**src/rtl/fft_mem_seq.sv**
```systemverilog
// In-place radix-2 DIF memory sequencer: walks every butterfly of every stage, reads the operand
// pair from a dual-port RAM, hands it to an external butterfly and writes the results back.
package fft_consts;
    localparam int DW = 32;
    localparam int N  = 8;
endpackage

module fft_mem_seq #(
    parameter int DW    = fft_consts::DW,
    parameter int N     = fft_consts::N,
    localparam int LOGN = $clog2(N)
) (
    input  logic            clk_i,
    input  logic            rst_i,
    input  logic            start_i,
    output logic            busy_o,
    output logic            done_o,
    output logic            ena_o,
    output logic            wea_o,
    output logic [LOGN-1:0] addra_o,
    output logic [DW-1:0]   dina_o,
    input  logic [DW-1:0]   douta_i,
    output logic            enb_o,
    output logic            web_o,
    output logic [LOGN-1:0] addrb_o,
    output logic [DW-1:0]   dinb_o,
    input  logic [DW-1:0]   doutb_i,
    output logic            bf_valid_o,
    input  logic            bf_ready_i,
    output logic [DW-1:0]   bf_x0_o,
    output logic [DW-1:0]   bf_x1_o,
    output logic [LOGN-2:0] bf_tw_o,
    input  logic            res_valid_i,
    output logic            res_ready_o,
    input  logic [DW-1:0]   res_y0_i,
    input  logic [DW-1:0]   res_y1_i
);

    typedef enum logic [2:0] {IDLE, RD, CAP, BF, RES, WR} state_t;

    state_t          state_q, state_d;
    logic [LOGN-1:0] s_q, s_d;
    logic [LOGN-2:0] k_q, k_d;
    logic [DW-1:0]   x0_q, x0_d, x1_q, x1_d;
    logic [DW-1:0]   y0_q, y0_d, y1_q, y1_d;
    logic [LOGN-2:0] tw_q, tw_d;
    logic            done_q, done_d;

    logic [LOGN-1:0] span, j, addr0, addr1;
    logic [LOGN-2:0] tw;

    // span is a power of two, so k/span and the 2*span block stride reduce to shifts
    always_comb begin
        span  = LOGN'(N >> (s_q + LOGN'(1)));
        j     = {1'b0, k_q} & (span - LOGN'(1));
        addr0 = (({1'b0, k_q} >> (LOGN - 1 - int'(s_q))) << (LOGN - int'(s_q))) | j;
        addr1 = addr0 | span;
        tw    = j[LOGN-2:0] << s_q;
    end

    always_ff @(posedge clk_i or posedge rst_i) begin
        if (rst_i) begin
            state_q <= IDLE;
            s_q     <= '0;
            k_q     <= '0;
            x0_q    <= '0;
            x1_q    <= '0;
            y0_q    <= '0;
            y1_q    <= '0;
            tw_q    <= '0;
            done_q  <= 1'b0;
        end else begin
            state_q <= state_d;
            s_q     <= s_d;
            k_q     <= k_d;
            x0_q    <= x0_d;
            x1_q    <= x1_d;
            y0_q    <= y0_d;
            y1_q    <= y1_d;
            tw_q    <= tw_d;
            done_q  <= done_d;
        end
    end

    always_comb begin
        state_d     = state_q;
        s_d         = s_q;
        k_d         = k_q;
        x0_d        = x0_q;
        x1_d        = x1_q;
        y0_d        = y0_q;
        y1_d        = y1_q;
        tw_d        = tw_q;
        done_d      = 1'b0;
        ena_o       = 1'b0;
        enb_o       = 1'b0;
        wea_o       = 1'b0;
        web_o       = 1'b0;
        addra_o     = '0;
        addrb_o     = '0;
        bf_valid_o  = 1'b0;
        res_ready_o = 1'b0;
        unique case (state_q)
            IDLE: begin
                if (start_i) state_d = RD;
            end
            RD: begin
                ena_o   = 1'b1;
                enb_o   = 1'b1;
                addra_o = addr0;
                addrb_o = addr1;
                state_d = CAP;
            end
            CAP: begin
                x0_d    = douta_i;
                x1_d    = doutb_i;
                tw_d    = tw;
                state_d = BF;
            end
            BF: begin
                bf_valid_o = 1'b1;
                if (bf_ready_i) state_d = RES;
            end
            RES: begin
                res_ready_o = 1'b1;
                if (res_valid_i) begin
                    y0_d    = res_y0_i;
                    y1_d    = res_y1_i;
                    state_d = WR;
                end
            end
            WR: begin
                ena_o   = 1'b1;
                wea_o   = 1'b1;
                enb_o   = 1'b1;
                web_o   = 1'b1;
                addra_o = addr0;
                addrb_o = addr1;
                if (k_q == '1) begin
                    k_d = '0;
                    if (s_q == LOGN'(LOGN - 1)) begin
                        s_d     = '0;
                        done_d  = 1'b1;
                        state_d = IDLE;
                    end else begin
                        s_d     = s_q + LOGN'(1);
                        state_d = RD;
                    end
                end else begin
                    k_d     = k_q + (LOGN-1)'(1);
                    state_d = RD;
                end
            end
            default: state_d = IDLE;
        endcase
    end

    assign busy_o  = (state_q != IDLE);
    assign done_o  = done_q;
    assign dina_o  = y0_q;
    assign dinb_o  = y1_q;
    assign bf_x0_o = x0_q;
    assign bf_x1_o = x1_q;
    assign bf_tw_o = tw_q;

endmodule

```
**config.mk**
```make
export PLATFORM = asap7
export DESIGN_NAME = fft_mem_seq
export DESIGN_NICKNAME = d
export VERILOG_FILES = /design/src/rtl/fft_mem_seq.sv
export SDC_FILE = /design/constraint.sdc
export NUM_CORES = 1
export LEC_CHECK = 0
export BUFFER_PORTS_ARGS = -buffer_cell BUFx2_ASAP7_75t_R
export CORE_MARGIN = 2.5
export CORE_UTILIZATION = 55
export CORNER = WC
export DETAILED_ROUTE_END_ITERATION = 7
export PLACE_DENSITY = 0.88
export SYNTH_ARGS = -nofsm -noshare
export SYNTH_HDL_FRONTEND = slang
export SYNTH_SLANG_ARGS = --single-unit
```
**constraint.sdc**
```tcl
# times in ps, capacitances in fF
create_clock -name clk_i -period 1700 [get_ports clk_i]
set_clock_uncertainty 20 [all_clocks]
set_input_delay 255 -clock clk_i [delete_from_list [all_inputs] [get_ports clk_i]]
set_output_delay 255 -clock clk_i [all_outputs]
set_load 5 [all_outputs]
```
==> results of run 1 <==
per-layer routing:
| layer | vias to the layer above | GRT usage (%) |
|---|---|---|
| M4 | 202 | 5.48 |
| M2 | 3543 | 16.5 |
| M3 | 571 | 15.1 |
| M6 | 0 | 0 |
| M7 | - | 0 |
| M1 | 2552 | - |
| M5 | 0 | 7.71 |
metrics by stage:
stage          setup slack [ps]  cell area [um^2]  std cells
3_5_place_dp                982               118       1104
2_1_floorplan               762              98.4        766
4_1_cts                     912               124       1136
5_1_grt                     889               124       1136
3_3_place_gp                985               118       1104
6_report                    911               124       1136
placed cells by master, fill, tap and decap left out:
master       Yosys  routed
INVx1          141     140
AND2x2           2       2
OA211x2          1       1
NOR2x1           3       3
OR5x1            1       1
TIEHIx1          1     139
XNOR2x1          1       1
AOI21x1          2       2
BUFx4            0       1
OR4x1            1       1
MAJx2            1       1
NAND2x1         69      69
INVx4            0       3
NAND2x2          1       1
BUFx5            0       2
OR3x1            6       6
BUFx3           11       3
AND4x1           1       1
AO22x1           1       1
INVx2            2       2
INVx6            0       2
OR2x2           65      65
AND5x1           2       2
DFFASRHQNx1    139     139
XNOR2x2          2       2
BUFx2           14     276
INVx3            0       3
AO32x1           1       1
BUFx10           0      17
AOI22x1          1       1
AND3x1           6       6
XOR2x2           1       1
BUFx8            0       7
AO21x1           5       5
OA21x2         132     132
OAI21x1          3       3
registers in the layout, indices dropped and copies added, names as in the netlist:
register	flops
bf_x1_o	32
bf_tw_o	2
state_q	3
s_q	3
dinb_o	32
dina_o	32
bf_x0_o	32
k_q	2
done_o	1
critical path, stage by stage, from the launching register on:
cell and delay [ps]:
DFFASRHQNx1 147, INVx1 45, OR3x1 75, AND2x2 43, OA21x2 35, BUFx2 43
power breakdown:
part	switching, mW	total, mW	leakage (nW)	internal [mW]
logic	0.137	0.241	705	0.103
registers	0.0210	0.155	368	0.133
clock network	0.0293	0.0761	107	0.0467
total	0.188	0.471	1180	0.283
final timing paths:
| check | from | endpoint |
|---|---|---|
| max | s_q[0] | addrb_o[1] |
| min | dina_o[15] | dina_o[15] |
| max reg2reg | state_q[1] | dinb_o[24] |
| min reg2reg | dina_o[15] | dina_o[15] |
| max in group asynchronous | rst_i | bf_x0_o[1] |
| min in group asynchronous | rst_i | dinb_o[16] |
synth_stat cells (2+ instances only):
| library cell | number | share of area [%] |
|---|---|---|
| OAI21x1 | 3 | 0.38 |
| INVx1 | 141 | 6.7 |
| AND5x1 | 2 | 0.25 |
| OR3x1 | 6 | 0.57 |
| INVx2 | 2 | 0.13 |
| BUFx4f | 2 | 0.25 |
| BUFx6f | 10 | 1.6 |
| XNOR2x2 | 2 | 0.35 |
| BUFx2 | 14 | 1.1 |
| DFFASRHQNx1 | 139 | 57 |
| AOI21x1 | 2 | 0.25 |
| OR2x2 | 65 | 6.2 |
| AO21x1 | 5 | 0.47 |
| NAND2x1 | 69 | 6.5 |
| AND2x2 | 2 | 0.19 |
| OA21x2 | 132 | 15 |
| AND3x1 | 6 | 0.57 |
| BUFx3 | 11 | 1.0 |
| NOR2x1 | 3 | 0.28 |
layout make-up:
class,count,area share (%)
clock buffers,25,3.88
clock inverters,7,0.507
inverters,143,5.12
multi-input cells,308,24.0
flip-flops and latches,139,42.6
well taps,94,2.22
tie cells,139,4.92
repair buffers,281,16.7
cells by family after synthesis:
family          after synthesis
xor+xnor                      4
fa+ha+maj                     1
flops                       139
buf+inv                     180
compound gates              146
other cells                   1
simple gates                157
==> impl_results.md, run 1 <==
* Crit path max fanout at 11
* Wire per inst at around 2.1 um
* Antenna Nets Post-Route at 0
* Status: finished, final reports clean
* # diodes at 0
* Mapped Area at about 92 um^2
* Final WL at 2430 um
* Cells after Synth at 628
* Clock latency on the worst-skew pair at 123 ps
* Total GRT Usage at between 8 and 9%
* Initial Utilization at 56.4%
* Pre-antenna DRT Iters at 4
* Worst slew margin at 12.2%
* Syn avg cell area at 0.147 um^2
* First-pass GRT wire length at 3550 um
* Worst Path Required at 1425 ps
* Storage element area at between 50 and 60 um^2
* Die height at 18.0 um
* Compound-Gate Fraction of Synth Area at 16.2%
* CP Capture Type: output pin
* Tcrit/Tclk final at 46.4%
* Sequential share of the synthesized area at 57.0%
* Root Driver: BUFx4
* Num ports at roughly 280
* Register bit total from synthesis at approximately 140
* Setup CP Type: flop to output pin
* DP HPWL at about 1900 um
* Synth warn at 1
* Pwr dens at 3810 mW/mm^2
* Post-CTS setup buffer count at 0
* Hold Fails Final Rpt at 0
* Post-CTS Resized at 0
* Adder-cell share of the synthesized area at 0.142%
* Endpoints failing setup at 0
* GP Congestion at 0.573
* TritonCTS buffer count at 17
* Simple-gate area share of the yosys netlist at approximately 15%
* Final TNS setup at 0 ps
* Final Max Tran Viols at 0
* Via Count at 6,868
* Clock slew at reported path FFs at 23 ps
* Peak VDD IR at 1.01 mV
* Site row count at 47
* Average via count per standard cell at a little over 6
* # Max-Cap Violations at 0
* Fin crit period at 789 ps
* Vias in the first global route at 6,256
* Core ar. at roughly 160 um^2
* Total grt overflow at 0
* M2 wire length at roughly 710 um
* CTS tree: built
* Share of layout cells above drive strength 1 at 50.0%
* Area of the multi-input gates at 29.7 um^2
* Die area at around 320 um^2
* CTS Hold Bufs at 0
* H-tree Lvls at 4
* Pwr Total at 0.471 mW
* Post-synth ARST share at 100%
* Final net count at roughly 1,200
* Maximum clock rate at 1270 MHz
* Clock buffer depth at 2
* CP Launch Type: flop
* Top FF cell, synth: DFFASRHQNx1
* Hold depth at 2
* Largest net degree at the start of global routing at 87
* Yosys cell types at 31
* Fill cells at 791
* Top routing layer in use: M5
* Fin util at 75.5%
* Syn-to-layout area delta at 33.8%
* DRC Markers at 0
* Pleak at around 1200 nW
* Min-delay worst type: flop to flop
* Slew @ Worst Pin at roughly 280 ps
* Initial DRC Count at 196
* Port bufs at between 200 and 300
* WP data arrival at roughly 510 ps
* FF-to-FF path depth at 5
* Xor and xnor area share after synthesis at less than 1%
* Routed wl M3 at 1000 um
* Die Wd at between 15 and 20 um
* Worst hold slack at 82.4 ps
* Clk sinks at 139
* RSZ-0062 raised after global routing: no
* Reg2Reg Setup Slack at 1056 ps
* Largest family of logic cells by synthesized area: compound AO/OA/AOI/OAI gates
* M4 WL at 346 um
Power figures use the tool's default switching activity.
==> run 2, diff against run 1 <==
CORE_UTILIZATION = 46   (was 55)
PLACE_DENSITY = 0.79   (was 0.88)
clock period = 640 ps   (was 1700 ps; I/O delays follow)
==> impl_results.md, run 2 (synthesis gave the netlist of run 1 again) <==
* Status: finished, final reports clean
* Clk sinks at 139 (unchanged)
* Root Driver: BUFx4
* Int Pwr at 0.738 mW (+160%)
* TritonCTS buffer count at 17 (unchanged)
* # diodes at 0 (unchanged)
* Gate power share at 52.1% (+1.1 points)
* Pwr Total at 1.24 mW (+160%)
* WP data arrival at 483 ps (-31 ps)
* Final net count at 1,231 (+5.9%)
* Pre-antenna DRT Iters at 4 (unchanged)
* Worst r2r src: state_q[1]
* Critical R2R Capture: dina_o[26]
* Min-delay worst type: primary input to flop
* Syn-to-layout area delta at 39.2%
* Fin crit period at 599 ps
* Setup CP Type: flop to output pin
* Total GRT Usage at 8.21% (-0.68 points)
* CP Launch Type: flop
* Final TNS setup at 0 ps (unchanged)
* Reg power frac at 32.9% (about the same)
* Share of layout cells above drive strength 1 at 53.1% (+3.1 points)
* Worst hold slack at 10.6 ps (-71.8 ps)
* Clock power share at 15.1% (-1.0 points)
* Vias in the first global route at 6,656 (+6.4%)
* Worst Path Required at 524 ps (-901 ps)
* Commonest cells after routing, fill and taps aside: 344 x BUFx2, 140 x INVx1, 139 x DFFASRHQNx1, 139 x TIEHIx1, 132 x OA21x2
* Pwr dens at 9670 mW/mm^2 (+150%)
* Site row count at 51 (+8.5%)
* Total grt overflow at 0 (unchanged)
* # Max-Cap Violations at 0 (unchanged)
* Crit path max fanout at 7 (-4)
* Clock slew at reported path FFs at 23 ps (about the same)
* Port bufs at 276 (unchanged)
* Final Max Tran Viols at 0 (unchanged)
* Num ports at 277 (unchanged)
* Pleak at 1250 nW (+5.6%)
* Core ar. at 194 um^2 (+18%)
* FF-to-FF path depth at 4 (-1)
* Endpoints failing setup at 0 (unchanged)
* Switching share of total power at 40.5% (+0.72 points)
* Hold Fails Final Rpt at 0 (unchanged)
* Initial Utilization at 47.6% (-8.8 points)
* Peak VDD IR at 2.77 mV (+180%)
* Commonest non-fill, non-tap cell in the layout: BUFx2
* Worst slew margin at 25.1% (+13 points)
* Die Wd at 19.2 um (+6.7%)
* Die height at 19.2 um (+6.7%)
* Via Count at 7,198 (+4.8%)
* Critical Path Sink: addrb_o[1]
* Sw power at 0.503 mW (+170%)
* Clock latency on the worst-skew pair at 122 ps (-2 ps)
* Reg2Reg Setup Slack at 139 ps (-917 ps)
* Post-CTS setup buffer count at 0 (unchanged)
* Die area at 368 um^2 (+14%)
* CP Launch Point: s_q[2]
* CTS tree: built
* First-pass GRT wire length at 3780 um (+6.4%)
* Antenna Nets Post-Route at 0 (unchanged)
* CP Capture Type: output pin
* DP HPWL at 1990 um (+2.8%)
* Average via count per standard cell at 5.94 (-1.8%)
* Tcrit/Tclk final at 93.6%
* Largest net degree at the start of global routing at 82 (-5.7%)
* Final WL at 2600 um (+6.9%)
* Wire per inst at 2.14 um (+0.21%)
* Clock buffer depth at 2 (unchanged)
* Slew @ Worst Pin at 240 ps (-41.2 ps)
* RSZ-0062 raised after global routing: no
* Maximum clock rate at 1670 MHz
* GP Congestion at 0.565 (-1.4%)
* DRC Markers at 0 (unchanged)
* Initial DRC Count at 165 (-16%)
* H-tree Lvls at 4 (unchanged)
## run 2: worst max-delay path, cell delays in order (launching register included)
cell,delay [ps]
DFFASRHQNx1,117
INVx1,48
OR3x1,76
AND2x2,44
OA21x2,35
BUFx2,42
## run 2: power by group through the flow
stage,Clock (mW),Combinational (mW),Sequential (mW)
2_1_floorplan,0,0.504,0.401
4_1_cts,0.190,0.653,0.408
3_3_place_gp,0,0.641,0.411
5_1_grt,0.196,0.676,0.413
3_5_place_dp,0,0.645,0.412
6_report,0.187,0.647,0.408
## run 2: layer usage
layer	track usage (%)	wire (um)
M2	14.9	768
M4	4.26	338
M5	6.39	344
M7	0	0
M6	0	0
M3	15.3	1150
## run 2: worst min path at each step
stage,slack [ps],cells after the start,end,startpoint
2_1_floorplan,80,2,dina_o[19],dina_o[19]
3_3_place_gp,80,2,bf_tw_o[1],bf_tw_o[1]
3_5_place_dp,81,2,bf_tw_o[1],bf_tw_o[1]
4_1_cts,7,3,bf_x1_o[23],doutb_i[23]
5_1_grt,3,3,bf_x1_o[23],doutb_i[23]
6_report,11,3,bf_x1_o[23],doutb_i[23]
## run 2: what timing repair did
action                     in CTS  in global routing
hold endpoints to repair       66                  0
setup endpoints to repair       0                  0
hold buffers                   65                  0
gates resized for setup         0                  0
## run 2: per-stage QoR
| step | cells | area (um^2) | utilization (%) | worst slack, ps |
|---|---|---|---|---|
| 2_1_floorplan | 766 | 98.4 | - | 205 |
| 3_3_place_gp | 1116 | 119 | 61.3 | 148 |
| 3_5_place_dp | 1116 | 119 | 61.3 | 143 |
| 4_1_cts | 1212 | 129 | 66.3 | 37.3 |
| 5_1_grt | 1212 | 129 | 66.3 | 21.5 |
| 6_report | 1212 | 129 | 66.3 | 41.1 |
## run 2: layout make-up
| type | count | area (um^2) |
|---|---|---|
| flip-flops and latches | 139 | 52.7 |
| repair buffers | 350 | 26.0 |
| inverters | 143 | 6.34 |
| tie cells | 139 | 6.08 |
| well taps | 102 | 2.97 |
| clock buffers | 22 | 4.10 |
| fillers | 1000 | 65.5 |
| multi-input cells | 308 | 29.7 |
| clock inverters | 9 | 0.758 |
==> run 3, diff against run 2 <==
ABC_AREA = 1   (was not set)
PLACE_DENSITY = 0.78   (was 0.79)
SLEW_MARGIN = 10   (was not set)
==> impl_results.md, run 3 <==
* Post-synth ARST share at 100% (unchanged)
* Port bufs at 276 (unchanged)
* Initial Utilization at 47.0% (-0.59 points)
* Cell Chain, Critical Path: INVx1 > AND3x1 > NOR2x1 > INVx1 > AND2x2 > BUFx2
* Post-CTS setup buffer count at 0 (unchanged)
* Post-CTS Resized at 0 (unchanged)
* Tcrit/Tclk final at 95.6% (+2.0 points)
* RSZ-0062 raised after global routing: no
* CTS Hold Bufs at 130 (+100%)
* Fin crit period at 612 ps (+13.1 ps)
* Initial DRC Count at 237 (+44%)
* Wire per inst at 2.03 um (-5.4%)
* Vias in the first global route at 7,175 (+7.8%)
* Worst Hold Launch: douta_i[10]
* Slew @ Worst Pin at 266 ps (+26.1 ps)
* Worst r2r src: state_q[1]
* Yosys cell types at 30 (-3.2%)
* Worst path slowest cell: DFFASRHQNx1
* Min-delay worst type: primary input to flop
* Final WL at 2640 um (+1.5%)
* Via Count at 7,507 (+4.3%)
* DP HPWL at 2040 um (+2.5%)
* Sw power at 0.550 mW (+9.2%)
* Largest net degree at the start of global routing at 79 (-3.7%)
* H-tree Lvls at 4 (unchanged)
* Clock slew at reported path FFs at 24 ps (about the same)
* GP Congestion at 0.550 (-2.7%)
* FF-to-FF path depth at 6 (+2)
* Gate power share at 51.8% (-0.3 points)
* Die Wd at 19.3 um (+0.54%)
* Final net count at 1,318 (+7.1%)
* Cell taking the most area after synthesis: DFFASRHQNx1
* Die area at 372 um^2 (+1.1%)
* Syn-to-layout area delta at 44.1%
* CTS tree: built
* Clock buffer depth at 2 (unchanged)
* Worst hold slack at 7.61 ps (-2.98 ps)
* Max incr delay on CP at 132 ps (+16 ps)
* Endpoints failing setup at 0 (unchanged)
* Peak VDD IR at 2.70 mV (-2.4%)
* Critical R2R Capture: bf_x1_o[10]
* Synth warn at 1 (unchanged)
* Clock power share at 15.0% (about the same)
* Sequential share of the synthesized area at 56.2% (-0.82 points)
* Int Pwr at 0.723 mW (-2.0%)
* Worst slew margin at 17.0% (-8.1 points)
* Maximum clock rate at 1630 MHz (-2.1%)
* Root Driver: BUFx4
* Pwr Total at 1.27 mW (+2.5%)
* Pleak at 1300 nW (+4.2%)
* Commonest non-fill, non-tap cell in the layout: BUFx2
* # Max-Cap Violations at 0 (unchanged)
* Num ports at 277 (unchanged)
* Final Max Tran Viols at 0 (unchanged)
* Commonest cells after routing, fill and taps aside: 414 x BUFx2, 139 x INVx1, 139 x DFFASRHQNx1, 139 x TIEHIx1, 80 x NOR2x1
* Average via count per standard cell at 5.77 (-2.8%)
* WP data arrival at 496 ps (+13 ps)
* Site row count at 52 (+2.0%)
* CP Launch Type: flop
* Syn avg cell area at 0.147 um^2 (-0.12%)
* DRC Markers at 0 (unchanged)
* Setup CP Type: flop to output pin
* Share of layout cells above drive strength 1 at 45.7% (-7.4 points)
* Pre-CTS setup slack at 156 ps (+12.7 ps)
* Antenna Nets Post-Route at 0 (unchanged)
* Fin util at 67.7% (+1.5 points)
* Total GRT Usage at 8.50% (+0.28 points)
* Cell with the most instances after synthesis: INVx1
* Pre-antenna DRT Iters at 4 (unchanged)
* Pwr dens at 9440 mW/mm^2 (-2.4%)
* Clock latency on the worst-skew pair at 123 ps (about the same)
* TritonCTS buffer count at 17 (unchanged)
* Status: finished, final reports clean
* Worst Path Required at 524 ps (about the same)
* Cells after Synth at 638 (+1.6%)
* # diodes at 0 (unchanged)
* Core ar. at 199 um^2 (+2.7%)
* First-pass GRT wire length at 3950 um (+4.5%)
* Yosys top cell area share at 56.2% (-0.82 points)
* CP Capture Type: output pin
* Switching share of total power at 43.1% (+2.6 points)
* Fill cells at 964 (-3.6%)
* Hold Crit Endpoint: bf_x0_o[10]
* Clk sinks at 139 (unchanged)
* Mapped Area at 93.7 um^2 (+1.5%)
* Top cell by count, worst path: INVx1
* Reg power frac at 33.2% (+0.3 points)
* Total grt overflow at 0 (unchanged)
* Most area-consuming cells after synthesis: DFFASRHQNx1 56%, NOR2x1 7.5%, OA21x2 7.0%
* Final TNS setup at 0 ps (unchanged)
* Crit path max fanout at 7 (unchanged)
* Reg2Reg Setup Slack at 143 ps (+4 ps)
* Synth cell count leaders: 140 x INVx1, 139 x DFFASRHQNx1, 80 x NOR2x1
* Worst setup margin at 27.9 ps (-13.1 ps)
* Die height at 19.3 um (+0.54%)
* Register bit total from synthesis at 139 (unchanged)
* Top FF cell, synth: DFFASRHQNx1
* Hold depth at 3 (unchanged)
* Hold Fails Final Rpt at 0 (unchanged)
[run 3: changes by cell type after synthesis, moves of 5 or more]
cell and change:
OR2x2 -65, OA21x2 -68, BUFx2 -6, AO21x1 +58, NOR2x1 +77, AO21x2 +10
NAND2x1 +5
[run 3: metal layers]
layer | GRT usage (%) | routed length (um) | vias up
M2 | 15.6 | 784 | 3878
M1 | - | - | 2858
M4 | 4.47 | 329 | 214
M3 | 16.7 | 1240 | 557
M5 | 5.18 | 287 | 0
M6 | 0 | 0 | 0
M7 | 0 | 0 | -
[run 3: logic make-up after synthesis]
| group | synth area share, % |
|---|---|
| AO/OA/AOI/OAI | 15.2 |
| XOR/XNOR | 0.342 |
| buffers and inverters | 11.4 |
| flip-flops | 56.2 |
| other | 0.0467 |
| AND/OR/NAND/NOR | 16.8 |
[run 3: worst max-delay path by stage]
stage               start     endpoint  slack, ps  cells past startpoint
3_3_place_gp   state_q[1]  bf_x1_o[10]        165                      5
2_1_floorplan  state_q[1]   addrb_o[1]        182                      5
4_1_cts            s_q[0]   addrb_o[1]         25                      6
3_5_place_dp   state_q[1]   bf_x1_o[8]        156                      5
5_1_grt            s_q[0]   addra_o[1]          4                      6
6_report           s_q[0]   addra_o[2]         28                      6
[run 3: critical path: cells and delay by family (launching register included)]
family | cells | cell delay [ps]
DFF | 1 | 132
buffers and inverters | 3 | 121
and+or+nand+nor | 3 | 118
[run 3: stage by stage]
stage | area [um^2] | cells
floorplan | 99.8 | 776
global placement | 120 | 1137
detailed placement | 120 | 1137
CTS | 135 | 1298
global route | 135 | 1301
finish | 135 | 1301
[run 3: layout make-up]
type | count | area [um^2] | area share, %
multi-input combinational | 321 | 30.4 | 22.5
tap | 104 | 3.03 | 2.25
clock inverter | 11 | 1.25 | 0.928
inverter | 145 | 6.55 | 4.85
sequential | 139 | 52.7 | 39.0
tie | 139 | 6.08 | 4.50
clock buffer | 20 | 3.92 | 2.90
timing repair buffer | 422 | 31.2 | 23.1
[run 3: power groups by stage]
stage	logic, mW	registers (mW)	clock network [mW]
CTS	0.664	0.422	0.193
global route	0.690	0.429	0.201
finish	0.661	0.423	0.191
floorplan	0.503	0.415	0
global placement	0.645	0.424	0
detailed placement	0.651	0.425	0
